File: src/rtl/or1200_pcgen.sv
// Instruction-fetch PC generator: issues fetch addresses to the instruction cache
// and redirects on branches/exceptions, discarding responses that arrive after a redirect.
module or1200_pcgen #(
  parameter logic [31:0] RESET_VECTOR = 32'h0000_0100
) (
  input  logic        clk,
  input  logic        rst,
  output logic [31:0] icpu_adr_o,
  output logic        icpu_cycstb_o,
  output logic [3:0]  icpu_sel_o,
  input  logic        icpu_ack_i,
  input  logic        icpu_err_i,
  input  logic        genpc_freeze,
  input  logic        genpc_refetch,
  input  logic        branch_taken,
  input  logic [31:0] branch_addr,
  input  logic        except_start,
  input  logic [31:0] except_vector,
  output logic        if_kill,
  output logic [31:0] pc_cur
);

  typedef enum logic [1:0] {
    ST_IDLE  = 2'd0,
    ST_REQ   = 2'd1,
    ST_HOLD  = 2'd2,
    ST_DRAIN = 2'd3
  } state_e;

  state_e      r_state, w_state_nxt;
  logic [31:0] r_pc, w_pc_nxt;
  logic [31:0] r_target, w_target_nxt;
  logic        r_adv_pend, w_adv_pend_nxt;

  logic        w_redir;
  logic [31:0] w_redir_addr;
  logic        w_ack;
  logic        w_err;
  logic        w_resp;

  // Exceptions outrank branches; targets are always word aligned.
  assign w_redir      = except_start | branch_taken;
  assign w_redir_addr = except_start ? {except_vector[31:2], 2'b00}
                                     : {branch_addr[31:2], 2'b00};
  // A simultaneous ack and err is an error response.
  assign w_err  = icpu_err_i;
  assign w_ack  = icpu_ack_i & ~icpu_err_i;
  assign w_resp = w_ack | w_err;

  // State register. Reset is synchronous and clears any pending redirect target.
  always_ff @(posedge clk) begin
    if (rst) begin
      r_state    <= ST_IDLE;
      r_pc       <= RESET_VECTOR;
      r_target   <= '0;
      r_adv_pend <= 1'b0;
    end else begin
      // NOTE: non-blocking assignments so every register samples pre-edge values.
      r_state    <= w_state_nxt;
      r_pc       <= w_pc_nxt;
      r_target   <= w_target_nxt;
      r_adv_pend <= w_adv_pend_nxt;
    end
  end

  // Next-state and datapath update.
  always_comb begin
    // NOTE: defaults first so no path through the case leaves a signal unassigned (no latches).
    w_state_nxt    = r_state;
    w_pc_nxt       = r_pc;
    w_target_nxt   = r_target;
    w_adv_pend_nxt = r_adv_pend;
    unique case (r_state)
      ST_IDLE: begin
        w_state_nxt = ST_REQ;
        if (w_redir) w_pc_nxt = w_redir_addr;
      end
      ST_REQ: begin
        if (w_resp && w_redir) begin
          w_pc_nxt = w_redir_addr;
        end else if (w_redir) begin
          w_target_nxt = w_redir_addr;
          w_state_nxt  = ST_DRAIN;
        end else if (w_err) begin
          w_adv_pend_nxt = 1'b0;
          w_state_nxt    = ST_HOLD;
        end else if (w_ack) begin
          if (genpc_refetch) begin
            w_pc_nxt = r_pc;
          end else if (genpc_freeze) begin
            w_adv_pend_nxt = 1'b1;
            w_state_nxt    = ST_HOLD;
          end else begin
            w_pc_nxt = r_pc + 32'd4;
          end
        end
      end
      ST_DRAIN: begin
        // The in-flight response belongs to the abandoned path.
        if (w_resp) begin
          w_pc_nxt    = w_redir ? w_redir_addr : r_target;
          w_state_nxt = ST_REQ;
        end else if (w_redir) begin
          w_target_nxt = w_redir_addr;
        end
      end
      ST_HOLD: begin
        if (w_redir) begin
          w_pc_nxt       = w_redir_addr;
          w_adv_pend_nxt = 1'b0;
          w_state_nxt    = ST_REQ;
        end else if (r_adv_pend && !genpc_freeze) begin
          w_pc_nxt       = r_pc + 32'd4;
          w_adv_pend_nxt = 1'b0;
          w_state_nxt    = ST_REQ;
        end
      end
      default: w_state_nxt = ST_IDLE;
    endcase
  end

  // Outputs.
  always_comb begin
    icpu_cycstb_o = (r_state == ST_REQ) || (r_state == ST_DRAIN);
    if_kill       = (r_state == ST_DRAIN) && w_resp && !rst;
    icpu_sel_o    = 4'hf;
    icpu_adr_o    = r_pc;
    pc_cur        = r_pc;
  end

endmodule

File: config.mk
export PLATFORM = ihp-sg13g2
export DESIGN_NAME = or1200_pcgen
export DESIGN_NICKNAME = d
export VERILOG_FILES = /design/src/rtl/or1200_pcgen.sv
export SDC_FILE = /design/constraint.sdc
export NUM_CORES = 1
export LEC_CHECK = 0
export ABC_CLOCK_PERIOD_IN_PS = 1700
export BUFFER_PORTS_ARGS = -buffer_cell sg13g2_buf_4
export CORE_ASPECT_RATIO = 0.8
export CORE_MARGIN = 24
export CORE_UTILIZATION = 56
export CTS_CLUSTER_SIZE = 7
export DETAILED_ROUTE_END_ITERATION = 10
export PLACE_DENSITY = 0.83
export RECOVER_POWER = 50
export SYNTH_ARGS = -nofsm -noshare
export SYNTH_HDL_FRONTEND = slang
export SYNTH_SLANG_ARGS = --single-unit
File: constraint.sdc
create_clock -name clk -period 1.7 [get_ports clk]
set_input_delay 0.085 -clock clk [delete_from_list [all_inputs] [get_ports clk]]
set_output_delay 0.085 -clock clk [all_outputs]
set_load 0.02 [all_outputs]
==> impl_metrics.prom, run 1 <==
# TYPE chip_impl_metric gauge
chip_impl_info{name="run_status",value="finished with violations"} 1
chip_impl_info{name="violated_checks",value="max-fanout violations"} 1
chip_impl_metric{name="cts_made_buffers",unit=""} 17
chip_impl_metric{name="routed-wl-metal4",unit="um"} 1566
chip_impl_metric{name="max-slew-margin-rel",unit="%"} 86.28
chip_impl_metric{name="fp.coreArea",unit="um^2"} 15630
chip_impl_metric{name="syn-mean-instance-area",unit="um^2"} 13.29
chip_impl_info{name="highest_layer",value="Metal5"} 1
chip_impl_metric{name="final.setup.tns",unit="ps"} 0
chip_impl_info{name="crit_chain",value="buf_1 > nor2b_1 > nand2_1 > and2_2 > buf_1 > buf_1 > o21ai_1 > a221oi_1 > a221oi_1"} 1
chip_impl_metric{name="worst-path-buf-inv",unit=""} 3
chip_impl_info{name="worstSetupEndpointType",value="flop"} 1
chip_impl_metric{name="timing_worst_slew_pin_value",unit="ps"} 344.0
chip_impl_metric{name="drv.max_cap_violation_count",unit=""} 0
chip_impl_metric{name="final_util",unit="%"} 75.85
chip_impl_info{name="yosys.area.top_type",value="dfrbpq_1"} 1
chip_impl_info{name="critPathTopFamily",value="simple AND/OR/NAND/NOR gates"} 1
chip_impl_metric{name="num_io_pins",unit=""} 142
chip_impl_info{name="rsz_0062_raised_after_global_routing",value="no"} 1
chip_impl_metric{name="taps",unit=""} 0
chip_impl_metric{name="layout.nets",unit=""} 972
chip_impl_metric{name="metal2_length",unit="um"} 11870
chip_impl_metric{name="finish.cell_count_without_fillers",unit=""} 911
chip_impl_info{name="master_of_the_slowest_instance_on_the_critical_path",value="dfrbpq_1"} 1
chip_impl_metric{name="final_area",unit="um^2"} 11850
chip_impl_metric{name="dpl.hpwl",unit="um"} 20430
chip_impl_metric{name="port_buffers",unit=""} 133
chip_impl_metric{name="drtIter0Drc",unit=""} 563
chip_impl_info{name="clockRootBuffer",value="buf_8"} 1
chip_impl_metric{name="yosys-mux-area-fraction",unit="%"} 5.350
chip_impl_metric{name="avgViaCountPerCell",unit=""} 6.232
chip_impl_info{name="hold_path_class",value="input pin to flop"} 1
chip_impl_metric{name="hold-worst-slack",unit="ps"} 21.58
chip_impl_metric{name="final_hold_viol_count",unit=""} 0
chip_impl_metric{name="start_util",unit="%"} 58.60
chip_impl_metric{name="yosys_register_bits",unit=""} 67
chip_impl_metric{name="initial_antenna_violation_count",unit=""} 0
chip_impl_metric{name="postRouteAntennaNets",unit=""} 0
chip_impl_metric{name="worst_ir_drop_vdd",unit="V"} 0.009428
chip_impl_metric{name="grt_overflow_total",unit=""} 0
chip_impl_metric{name="h_tree_levels",unit=""} 4
chip_impl_metric{name="grt_usage",unit="%"} 10.82
chip_impl_metric{name="grt_max_degree",unit=""} 17
chip_impl_metric{name="fmaxAchievable",unit="GHz"} 0.6359
chip_impl_metric{name="fin_crit",unit="ps"} 1573
chip_impl_metric{name="synth_seq_area_share",unit="%"} 35.85
chip_impl_metric{name="timing.critical_path.required",unit="ps"} 1840
chip_impl_metric{name="yosysTopAreaCellShare",unit="%"} 35.85
chip_impl_info{name="clock_tree_from_tritoncts",value="done"} 1
chip_impl_info{name="layout.cells.most_common_list",value="buf_1, a21oi_1, tiehi, buf_4, dfrbpq_1"} 1
chip_impl_metric{name="finalSetupViolCount",unit=""} 0
chip_impl_info{name="worst-setup-path-type",value="flop to flop"} 1
chip_impl_info{name="synth_comb_area_leader",value="simple AND/OR/NAND/NOR gates"} 1
chip_impl_metric{name="postSynthCellCount",unit=""} 689
chip_impl_info{name="yosys_most_used_dff",value="dfrbpq_1"} 1
chip_impl_metric{name="timing.clock.skew",unit="ps"} 5.758
chip_impl_metric{name="post_dp_cell_area",unit="um^2"} 11450
chip_impl_metric{name="drt_pre_antenna_iters",unit=""} 5
chip_impl_metric{name="finalWeightedCongestion",unit=""} 0.5577
chip_impl_metric{name="synthesis.area",unit="um^2"} 9157
chip_impl_metric{name="drc",unit=""} 0
chip_impl_metric{name="grt_pass1_vias",unit=""} 5517
chip_impl_metric{name="max_stage_delay",unit="ps"} 230
chip_impl_metric{name="area_fraction_in_compound_gates_after_synthesis",unit="%"} 23.10
chip_impl_info{name="synthTopCellsByArea",value="dfrbpq_1, a21oi_1, o21ai_1"} 1
chip_impl_metric{name="floorplan.die.width",unit="um"} 191.0
chip_impl_metric{name="vias",unit=""} 5677
chip_impl_metric{name="critPathArrivalTime",unit="ps"} 1710
chip_impl_metric{name="std_cell_rows",unit=""} 29
chip_impl_metric{name="totalWireLength",unit="um"} 25200
chip_impl_metric{name="metal3RoutedLength",unit="um"} 11730
chip_impl_metric{name="drive_gt1_share",unit="%"} 11.75
chip_impl_metric{name="crit_path_max_fanout",unit=""} 8
chip_impl_metric{name="p_leak",unit="nW"} 313.2
chip_impl_metric{name="clkSinkCount",unit=""} 67
chip_impl_metric{name="netlist-cell-type-count",unit=""} 34
chip_impl_info{name="final_common_cell",value="buf_1"} 1
chip_impl_metric{name="p_per_area",unit="nW/um^2"} 434.6
chip_impl_metric{name="dp_slack",unit="ps"} 132.2
chip_impl_metric{name="fin_crit_sh",unit="%"} 92.51
chip_impl_info{name="timing.critical_path.from_type",value="flop"} 1
chip_impl_metric{name="areaGrowthSynthToFinish",unit="%"} 29.44
chip_impl_metric{name="n_antenna_cell",unit=""} 0
chip_impl_metric{name="finalWorstSetupSlack",unit="ps"} 127.3
chip_impl_metric{name="cts_max_path_buffers",unit=""} 2
chip_impl_metric{name="clk_transition_reported_paths",unit="ps"} 30
chip_impl_metric{name="total_count_of_max_transition_violations_in_the_final_report",unit=""} 0
chip_impl_metric{name="first_pass_grt_wire_length",unit="um"} 38030
chip_impl_info{name="path_common_cell",value="buf_1"} 1
chip_impl_metric{name="placedCellCount",unit=""} 878
chip_impl_metric{name="report.power.total",unit="mW"} 5.152
chip_impl_metric{name="fp.dieH",unit="um"} 162.4
chip_impl_metric{name="worst_skew_pair.late_latency",unit="ps"} 290
chip_impl_metric{name="number_of_max_fanout_violations_in_the_final_report",unit=""} 1
chip_impl_metric{name="synth.yosys.warnings",unit=""} 1
chip_impl_metric{name="die_area",unit="um^2"} 31010
chip_impl_metric{name="routedWlPerCell",unit="um"} 27.66
chip_impl_metric{name="post_synth_xor_area_fraction",unit="%"} 0
chip_impl_metric{name="fraction_of_the_mapped_netlist_area_in_simple_logic_gates",unit="%"} 25.50
path summary, 6_finish.rpt:
check	cells past startpoint	endpoint	start	slack [ps]
worst max-delay path	9	icpu_adr_o[7]$_SDFFE_PP0P_	r_state[0]$_SDFFE_PP0P_	130
worst max register to register	9	icpu_adr_o[7]$_SDFFE_PP0P_	r_state[0]$_SDFFE_PP0P_	130
worst min-delay path	3	icpu_adr_o[4]$_SDFFE_PP0P_	branch_addr[4]	20
worst min register to register	2	r_target[2]$_SDFFE_PP0P_	r_target[2]$_SDFFE_PP0P_	290
where the power goes:
part | internal (mW) | switching (mW)
Combinational | 0.313 | 0.463
Clock | 1.43 | 0.623
Sequential | 2.26 | 0.0651
cell usage after synthesis, types with 19 or more instances:
master	count
nor2_1	59
a22oi_1	19
or2_1	19
a221oi_1	21
buf_1	78
mux2_1	27
and2_1	31
nand2_1	53
inv_1	31
dfrbpq_1	67
a21oi_1	73
a21o_1	28
o21ai_1	63
cell families (layout without fill, tap and decap cells):
| group | after synthesis | after routing |
|---|---|---|
| AOI/OAI and AO/OA | 205 | 205 |
| buffers and inverters | 125 | 277 |
| DFF | 67 | 67 |
| muxes | 27 | 27 |
| other | 1 | 71 |
| and+or+nand+nor | 264 | 264 |
area by class of cell:
type | count | area, um^2
multi-input combinational | 496 | 4961
fill | 725 | 3774
sequential | 67 | 3282
timing repair buffer | 216 | 2107
clock buffer | 17 | 749.3
tie | 71 | 515.3
inverter | 31 | 168.7
clock inverter | 13 | 70.76
what timing repair did:
| item | in CTS | in global routing |
|---|---|---|
| setup buffers | 0 | 2 |
| hold buffers | 1 | 0 |
| endpoints found under the setup margin | 0 | 10 |
| gates resized for setup | 0 | 3 |
| hold endpoints to repair | 1 | 0 |
state kept, by name (all words and copies together) (netlist names):
signal	count
icpu_adr_o	32
r_target	32
r_state	2
r_adv_pend	1
worst min-delay path, stage by stage:
cell and delay, ps:
buf_4 60, a21oi_1 70, o21ai_1 60
metal layers:
layer / vias up / GRT usage (%)
Metal3: 301 / 17.87
Metal1: 2774 / -
Metal4: 9 / 0.6377
Metal2: 2593 / 25.71
Metal5: - / 0
Note: power is estimated with default switching activity, not from simulation.
==> run 2, diff against run 1 <==
--- a/config.mk
+++ b/config.mk
@@ -5,14 +5,14 @@
 export SDC_FILE = /design/constraint.sdc
 export NUM_CORES = 1
 export LEC_CHECK = 0
-export ABC_CLOCK_PERIOD_IN_PS = 1700
+export ABC_CLOCK_PERIOD_IN_PS = 1540
 export BUFFER_PORTS_ARGS = -buffer_cell sg13g2_buf_4
 export CORE_ASPECT_RATIO = 0.8
 export CORE_MARGIN = 24
 export CORE_UTILIZATION = 56
 export CTS_CLUSTER_SIZE = 7
 export DETAILED_ROUTE_END_ITERATION = 10
-export PLACE_DENSITY = 0.83
+export PLACE_DENSITY_LB_ADDON = 0.15
 export RECOVER_POWER = 50
 export SYNTH_ARGS = -nofsm -noshare
 export SYNTH_HDL_FRONTEND = slang
==> constraint.sdc (replaced) <==
create_clock -name clk -period 1.54 [get_ports clk]
set_input_delay 0.077 -clock clk [delete_from_list [all_inputs] [get_ports clk]]
set_output_delay 0.077 -clock clk [all_outputs]
set_load 0.02 [all_outputs]
==> impl_metrics.prom, run 2 (synthesized netlist as in run 1, its figures left out) <==
# TYPE chip_impl_metric gauge
chip_impl_metric{name="max-slew-margin-rel",unit="%"} 88.10
chip_impl_metric{name="grt_pass1_vias",unit=""} 5617
chip_impl_metric{name="power.net_switching",unit="mW"} 1.271
chip_impl_metric{name="worst_skew_pair.late_latency",unit="ps"} 290
chip_impl_metric{name="n_antenna_cell",unit=""} 0
chip_impl_metric{name="sequential_share_of_power",unit="%"} 44.8
chip_impl_info{name="path_common_cell",value="a221oi_1"} 1
chip_impl_metric{name="clkSinkCount",unit=""} 67
chip_impl_info{name="timing.critical_path.from_type",value="flop"} 1
chip_impl_info{name="clock_tree_from_tritoncts",value="done"} 1
chip_impl_metric{name="p_leak",unit="nW"} 301.6
chip_impl_metric{name="port_buffers",unit=""} 133
chip_impl_metric{name="first_pass_grt_wire_length",unit="um"} 39160
chip_impl_metric{name="max_stage_delay",unit="ps"} 230
chip_impl_metric{name="final_util",unit="%"} 77.21
chip_impl_metric{name="grt_overflow_total",unit=""} 0
chip_impl_metric{name="layout.nets",unit=""} 991
chip_impl_metric{name="final_hold_viol_count",unit=""} 0
chip_impl_metric{name="layout.area.seq",unit="um^2"} 3286
chip_impl_info{name="clockRootBuffer",value="buf_8"} 1
chip_impl_metric{name="crit_path_max_fanout",unit=""} 8
chip_impl_info{name="worst-setup-path-type",value="flop to flop"} 1
chip_impl_metric{name="timing_worst_slew_pin_value",unit="ps"} 298.3
chip_impl_metric{name="cts_made_buffers",unit=""} 17
chip_impl_metric{name="power.switching_fraction",unit="%"} 22.27
chip_impl_metric{name="fin_crit_sh",unit="%"} 96.54
chip_impl_metric{name="postRouteAntennaNets",unit=""} 0
chip_impl_info{name="layout.cells.most_common_list",value="buf_1, a21oi_1, buf_4"} 1
chip_impl_info{name="final_common_cell",value="buf_1"} 1
chip_impl_metric{name="num_io_pins",unit=""} 142
chip_impl_metric{name="layout.filler_cells",unit=""} 717
chip_impl_info{name="run_status",value="finished with violations"} 1
chip_impl_metric{name="drc",unit=""} 0
chip_impl_metric{name="fp.coreArea",unit="um^2"} 15630
chip_impl_metric{name="report.power.total",unit="mW"} 5.705
chip_impl_metric{name="die_area",unit="um^2"} 31010
chip_impl_metric{name="internal_power",unit="mW"} 4.434
chip_impl_metric{name="start_util",unit="%"} 58.60
chip_impl_metric{name="finish.cell_count_without_fillers",unit=""} 930
chip_impl_metric{name="drive_gt1_share",unit="%"} 12.80
chip_impl_metric{name="total_count_of_max_transition_violations_in_the_final_report",unit=""} 0
chip_impl_info{name="hold_path_class",value="input pin to flop"} 1
chip_impl_metric{name="fin_crit",unit="ps"} 1487
chip_impl_info{name="crit_chain",value="nor2b_2 > nand2_1 > and2_2 > buf_1 > nor4_1 > a221oi_1 > a221oi_1"} 1
chip_impl_metric{name="hold-worst-slack",unit="ps"} 27.46
chip_impl_metric{name="timing.clock.skew",unit="ps"} 4.573
chip_impl_metric{name="power.combinational.fraction",unit="%"} 15.7
chip_impl_metric{name="fmaxAchievable",unit="GHz"} 0.6726
chip_impl_metric{name="initial_antenna_violation_count",unit=""} 0
chip_impl_metric{name="routedWlPerCell",unit="um"} 27.91
chip_impl_info{name="critPathTopFamily",value="simple AND/OR/NAND/NOR gates"} 1
chip_impl_metric{name="avgViaCountPerCell",unit=""} 6.292
chip_impl_metric{name="drt_pre_antenna_iters",unit=""} 5
chip_impl_metric{name="fp.dieH",unit="um"} 162.4
chip_impl_metric{name="clock_group_share_of_total_power",unit="%"} 39.5
chip_impl_metric{name="drtIter0Drc",unit=""} 469
chip_impl_metric{name="dpl.hpwl",unit="um"} 21230
chip_impl_metric{name="std_cell_rows",unit=""} 29
chip_impl_metric{name="totalWireLength",unit="um"} 25950
chip_impl_metric{name="worst_ir_drop_vdd",unit="V"} 0.009682
chip_impl_metric{name="grt_max_degree",unit=""} 17
chip_impl_metric{name="grt_usage",unit="%"} 11.10
chip_impl_metric{name="floorplan.die.width",unit="um"} 191.0
chip_impl_metric{name="h_tree_levels",unit=""} 4
chip_impl_metric{name="number_of_max_fanout_violations_in_the_final_report",unit=""} 1
chip_impl_info{name="master_of_the_slowest_instance_on_the_critical_path",value="dfrbpq_2"} 1
chip_impl_metric{name="placedCellCount",unit=""} 891
chip_impl_metric{name="p_per_area",unit="nW/um^2"} 472.8
chip_impl_metric{name="worst-path-buf-inv",unit=""} 1
chip_impl_metric{name="areaGrowthSynthToFinish",unit="%"} 31.76
chip_impl_metric{name="clk_transition_reported_paths",unit="ps"} 30
chip_impl_metric{name="drv.max_cap_violation_count",unit=""} 0
chip_impl_metric{name="critPathArrivalTime",unit="ps"} 1630
chip_impl_metric{name="finalSetupViolCount",unit=""} 0
chip_impl_info{name="worstSetupEndpointType",value="flop"} 1
chip_impl_info{name="violated_checks",value="max-fanout violations"} 1
chip_impl_metric{name="timing.critical_path.required",unit="ps"} 1690
chip_impl_metric{name="finalWeightedCongestion",unit=""} 0.5837
chip_impl_metric{name="area_occupied_by_multi_input_gates",unit="um^2"} 4975
chip_impl_metric{name="taps",unit=""} 0
chip_impl_metric{name="cts_max_path_buffers",unit=""} 2
chip_impl_metric{name="vias",unit=""} 5852
## run 2: cell count changes in the layout (fill, tap and decap cells not counted)
cell           before  now
nor2b_2             0    2
dfrbpq_1           67   65
buf_8               1    2
nor2b_1            15   13
dlygate4sd3_1       1    3
nor3_1             17   16
buf_2               8   12
buf_4              71   73
dfrbpq_2            0    2
nor3_2              3    4
buf_1             136  146
## run 2: final cells by class
class                           count  share of cell area, %
Multi-Input combinational cell    496                  41.23
Sequential cell                    67                  27.23
Timing Repair Buffer              235                  19.07
Clock buffer                       17                  6.211
Tie cell                           71                  4.271
Inverter                           31                  1.398
Clock inverter                     13                 0.5865
## run 2: per-layer routing
layer   global-route usage [%]  up-vias  wire length, um
Metal1                       -     2815                -
Metal2                   27.03     2664            12480
Metal3                   18.16      351            11660
Metal4                  0.2319       22             1677
Metal5                       0        -              141
## run 2: what timing repair did
| item | in CTS | in global routing |
|---|---|---|
| hold endpoints to repair | 3 | 0 |
| resized for setup | 0 | 10 |
| endpoints found under the setup margin | 0 | 22 |
| hold buffers | 3 | 0 |
| setup buffers | 0 | 6 |
## run 2: per-stage QoR
step                area (um^2)  setup TNS (ps)  setup slack [ps]
floorplan                  9665               0             76.87
global placement          11560               0             107.7
detailed placement        11560               0             50.43
CTS                       12430               0             25.54
global route              12070          -18.41            -18.41
finish                    12070               0             53.22
## run 2: path summary, 6_finish.rpt
kind,from,endpoint,slack [ps],cells past startpoint
setup / recovery,r_state[1]$_SDFFE_PP0P_,icpu_adr_o[7]$_SDFFE_PP0P_,50,7
hold / removal,rst,icpu_adr_o[29]$_SDFFE_PP0P_,30,3
setup reg to reg,r_state[1]$_SDFFE_PP0P_,icpu_adr_o[7]$_SDFFE_PP0P_,50,7
hold reg to reg,r_target[1]$_SDFFE_PP0P_,r_target[1]$_SDFFE_PP0P_,280,1
## run 2: power by group through the flow
stage | Combinational (mW) | Sequential, mW | Clock (mW)
floorplan | 0.497 | 2.60 | 0
global placement | 0.927 | 2.57 | 0
detailed placement | 0.952 | 2.58 | 0
CTS | 0.965 | 2.56 | 2.26
global route | 0.973 | 2.57 | 2.34
finish | 0.894 | 2.56 | 2.25
## run 2: worst min-delay path: cells and delay by family
kind	cells	cell delay [ps]
AO/OA/AOI/OAI	1	50
buffers and inverters	1	80
AND/OR/NAND/NOR	1	70
==> run 3, diff against run 2 <==
--- a/config.mk
+++ b/config.mk
@@ -5,11 +5,12 @@
 export SDC_FILE = /design/constraint.sdc
 export NUM_CORES = 1
 export LEC_CHECK = 0
+export ABC_AREA = 1
 export ABC_CLOCK_PERIOD_IN_PS = 1540
 export BUFFER_PORTS_ARGS = -buffer_cell sg13g2_buf_4
 export CORE_ASPECT_RATIO = 0.8
 export CORE_MARGIN = 24
-export CORE_UTILIZATION = 56
+export CORE_UTILIZATION = 54
 export CTS_CLUSTER_SIZE = 7
 export DETAILED_ROUTE_END_ITERATION = 10
 export PLACE_DENSITY_LB_ADDON = 0.15
==> impl_metrics.prom, run 3 <==
# TYPE chip_impl_metric gauge
chip_impl_metric{name="vias",unit=""} 4942
chip_impl_metric{name="worst_skew_pair.late_latency",unit="ps"} 340
chip_impl_info{name="final_common_cell",value="buf_1"} 1
chip_impl_metric{name="finish.cell_count_without_fillers",unit=""} 858
chip_impl_metric{name="area_fraction_in_compound_gates_after_synthesis",unit="%"} 24.03
chip_impl_metric{name="yosysTopAreaCellShare",unit="%"} 40.86
chip_impl_metric{name="yosys_register_bits",unit=""} 67
chip_impl_info{name="worst-setup-path-type",value="flop to flop"} 1
chip_impl_info{name="synthTopCellsByArea",value="dfrbpq_1, o21ai_1, a221oi_1"} 1
chip_impl_metric{name="totalWireLength",unit="um"} 21560
chip_impl_metric{name="netlist-cell-type-count",unit=""} 22
chip_impl_metric{name="sequential_share_of_power",unit="%"} 52.3
chip_impl_info{name="timing.critical_path.from_type",value="flop"} 1
chip_impl_info{name="violated_checks",value="max-fanout violations, negative setup slack"} 1
chip_impl_metric{name="drive_gt1_share",unit="%"} 18.76
chip_impl_metric{name="placedCellCount",unit=""} 812
chip_impl_metric{name="num_io_pins",unit=""} 142
chip_impl_metric{name="metal3RoutedLength",unit="um"} 9320
chip_impl_metric{name="finalSetupViolCount",unit=""} 23
chip_impl_metric{name="rr_worst_depth",unit=""} 15
chip_impl_metric{name="dp_slack",unit="ps"} -602.6
chip_impl_info{name="yosys_most_used_dff",value="dfrbpq_1"} 1
chip_impl_metric{name="drtIter0Drc",unit=""} 397
chip_impl_metric{name="fp.dieH",unit="um"} 157.1
chip_impl_info{name="worstSetupEndpointType",value="flop"} 1
chip_impl_info{name="r2r-end",value="icpu_adr_o[30]$_SDFFE_PP0P_"} 1
chip_impl_metric{name="start_util",unit="%"} 55.67
chip_impl_metric{name="number_of_max_fanout_violations_in_the_final_report",unit=""} 1
chip_impl_metric{name="h_tree_levels",unit=""} 4
chip_impl_info{name="synth_comb_area_leader",value="compound AO/OA/AOI/OAI gates"} 1
chip_impl_metric{name="n_antenna_cell",unit=""} 0
chip_impl_metric{name="cts_made_buffers",unit=""} 17
chip_impl_metric{name="drt_pre_antenna_iters",unit=""} 5
chip_impl_metric{name="areaGrowthSynthToFinish",unit="%"} 37.50
chip_impl_metric{name="postSynthCellCount",unit=""} 585
chip_impl_metric{name="p_per_area",unit="nW/um^2"} 459.1
chip_impl_metric{name="finalWorstSetupSlack",unit="ps"} -590.2
chip_impl_metric{name="p_leak",unit="nW"} 288.4
chip_impl_info{name="run_status",value="finished with violations"} 1
chip_impl_metric{name="grt_overflow_total",unit=""} 0
chip_impl_info{name="rsz_0062_raised_after_global_routing",value="yes"} 1
chip_impl_metric{name="final_util",unit="%"} 76.55
chip_impl_metric{name="power.combinational.fraction",unit="%"} 21.5
chip_impl_info{name="worst_setup_path_startpoint",value="icpu_adr_o[3]$_SDFFE_PP0P_"} 1
chip_impl_metric{name="routed-wl-metal4",unit="um"} 1166
chip_impl_metric{name="avgViaCountPerCell",unit=""} 5.760
chip_impl_metric{name="die_area",unit="um^2"} 28960
chip_impl_metric{name="grt_usage",unit="%"} 9.844
chip_impl_metric{name="metal2_length",unit="um"} 11030
chip_impl_info{name="yosys.area.top_type",value="dfrbpq_1"} 1
chip_impl_metric{name="std_cell_rows",unit=""} 28
chip_impl_metric{name="layout.nets",unit=""} 919
chip_impl_info{name="clock_tree_from_tritoncts",value="done"} 1
chip_impl_metric{name="power.net_switching",unit="mW"} 1.250
chip_impl_metric{name="layout.filler_cells",unit=""} 647
chip_impl_metric{name="fmaxAchievable",unit="GHz"} 0.4694
chip_impl_metric{name="timing.critical_path.required",unit="ps"} 1740
chip_impl_metric{name="power.switching_fraction",unit="%"} 24.65
chip_impl_metric{name="grt_max_degree",unit=""} 17
chip_impl_metric{name="finalWeightedCongestion",unit=""} 0.5578
chip_impl_metric{name="floorplan.die.width",unit="um"} 184.4
chip_impl_info{name="yosys-top-cells-count",value="inv_1, o21ai_1, buf_1"} 1
chip_impl_metric{name="fraction_of_the_mapped_netlist_area_in_simple_logic_gates",unit="%"} 15.32
chip_impl_info{name="clockRootBuffer",value="buf_4"} 1
chip_impl_metric{name="synth.yosys.warnings",unit=""} 1
chip_impl_info{name="layout.cells.most_common_list",value="buf_1, inv_1, buf_4"} 1
chip_impl_info{name="post-synth-top-count-cell",value="inv_1"} 1
chip_impl_metric{name="area_occupied_by_multi_input_gates",unit="um^2"} 3769
chip_impl_metric{name="cts_max_path_buffers",unit=""} 2
chip_impl_metric{name="clk_transition_reported_paths",unit="ps"} 30
chip_impl_metric{name="fin_crit_sh",unit="%"} 138.3
chip_impl_info{name="critical_path.reg2reg.startpoint",value="icpu_adr_o[3]$_SDFFE_PP0P_"} 1
chip_impl_metric{name="timing.clock.skew",unit="ps"} 6.867
chip_impl_metric{name="internal_power",unit="mW"} 3.821
chip_impl_metric{name="first_pass_grt_wire_length",unit="um"} 32070
chip_impl_metric{name="layout.area.seq",unit="um^2"} 3291
chip_impl_metric{name="syn-mean-instance-area",unit="um^2"} 13.73
chip_impl_metric{name="grt_pass1_vias",unit=""} 4755
chip_impl_metric{name="yosys-mux-area-fraction",unit="%"} 6.777
chip_impl_info{name="hold_path_class",value="input pin to flop"} 1
chip_impl_metric{name="report.power.total",unit="mW"} 5.071
chip_impl_metric{name="critPathArrivalTime",unit="ps"} 2330
chip_impl_metric{name="fp.coreArea",unit="um^2"} 14430
chip_impl_metric{name="clock_group_share_of_total_power",unit="%"} 26.2
chip_impl_metric{name="drv.max_cap_violation_count",unit=""} 0
chip_impl_metric{name="crit_path_max_fanout",unit=""} 5
chip_impl_metric{name="taps",unit=""} 0
chip_impl_metric{name="max-slew-margin-rel",unit="%"} 89.10
chip_impl_metric{name="post_synth_xor_area_fraction",unit="%"} 0
chip_impl_metric{name="clkSinkCount",unit=""} 67
chip_impl_info{name="worst_setup_path_endpoint",value="icpu_adr_o[30]$_SDFFE_PP0P_"} 1
chip_impl_metric{name="fin_crit",unit="ps"} 2130
chip_impl_metric{name="dpl.hpwl",unit="um"} 17420
chip_impl_metric{name="routedWlPerCell",unit="um"} 25.13
chip_impl_metric{name="synthesis.area",unit="um^2"} 8032
chip_impl_metric{name="worst_ir_drop_vdd",unit="V"} 0.01177
chip_impl_metric{name="initial_antenna_violation_count",unit=""} 0
chip_impl_metric{name="drc",unit=""} 0
chip_impl_metric{name="final_hold_viol_count",unit=""} 0
chip_impl_metric{name="postRouteAntennaNets",unit=""} 0
chip_impl_metric{name="total_count_of_max_transition_violations_in_the_final_report",unit=""} 0
chip_impl_metric{name="synth_seq_area_share",unit="%"} 40.86
chip_impl_metric{name="setup.reg_to_reg.worst_slack",unit="ps"} -590
chip_impl_metric{name="port_buffers",unit=""} 133
chip_impl_metric{name="timing_worst_slew_pin_value",unit="ps"} 273.4
-- run 3: cell count changes after synthesis, moves of 17 or more --
cell      before  now
nor2_1        59   26
or2_1         19    0
nand2_1       53   36
and2_1        31    0
inv_1         31   89
a21o_1        28    0
a22oi_1       19    2
a21oi_1       73   55
a221oi_1      21   48
-- run 3: metrics by stage --
step	TNS [ps]	hold slack, ps	area, um^2
floorplan	-5949	224.2	8553
global placement	-3908	274.7	10710
detailed placement	-5253	276.8	10710
CTS	-5074	30.63	11290
global route	-8910	63.73	11040
finish	-5463	74.44	11040
-- run 3: worst min-delay path by stage --
stage,cells past startpoint,end,slack (ps),from
after floorplan,3,r_adv_pend$_SDFFE_PP0P_,220,icpu_err_i
after global placement,2,r_target[0]$_SDFFE_PP0P_,270,r_target[0]$_SDFFE_PP0P_
after detailed placement,2,r_target[0]$_SDFFE_PP0P_,280,r_target[0]$_SDFFE_PP0P_
after CTS,4,r_state[0]$_SDFFE_PP0P_,30,genpc_freeze
after global routing,3,icpu_adr_o[1]$_SDFFE_PP0P_,60,rst
final,3,r_adv_pend$_SDFFE_PP0P_,70,rst
-- run 3: logic make-up after synthesis --
logic type | after synthesis
AOI/OAI and AO/OA | 183
buffers and inverters | 163
and+or+nand+nor | 141
DFF | 67
muxes | 30
other | 1
-- run 3: layer usage --
metal / vias up / track usage [%] / part of all wire (%)
Metal4: 6 / 0.03175 / 5.4
Metal3: 235 / 15.38 / 43
Metal2: 2197 / 25.15 / 51
Metal5: - / 0 / 0.21
Metal1: 2504 / - / -
-- run 3: timing repair --
action | in CTS | in global routing
hold endpoints to repair | 1 | 0
pin swaps | 10 | 16
endpoints found under the setup margin | 29 | 38
setup buffers | 9 | 10
hold buffers | 1 | 0
gates resized for setup | 14 | 24
-- run 3: layout make-up --
| cell class | count | share of cell area [%] |
|---|---|---|
| inverters | 90 | 4.649 |
| multi-input cells | 354 | 34.12 |
| clock buffers | 17 | 3.549 |
| flip-flops and latches | 67 | 29.80 |
| clock inverters | 13 | 0.6407 |
| tie cells | 71 | 4.666 |
| repair buffers | 246 | 22.57 |
-- run 3: worst max-delay path, stage by stage, from the launching register on --
cell,delay [ps]
dfrbpq_2,190
nand2_2,60
nor3_2,90
nand4_1,150
nor3_2,120
nand4_1,170
nor3_2,110
nand4_1,160
nor3_2,110
nand3_1,120
nor3_2,110
nand3_1,120
nor3_2,210
buf_1,120
o21ai_1,70
a21oi_1,90
-- run 3: power by group through the flow --
stage / Combinational (mW) / Clock, mW / Sequential [mW]
after detailed placement: 1.16 / 0 / 2.68
final: 1.09 / 1.33 / 2.65
after floorplan: 0.567 / 0 / 2.73
after global routing: 1.19 / 1.43 / 2.67
after CTS: 1.18 / 1.35 / 2.66
after global placement: 1.13 / 0 / 2.67
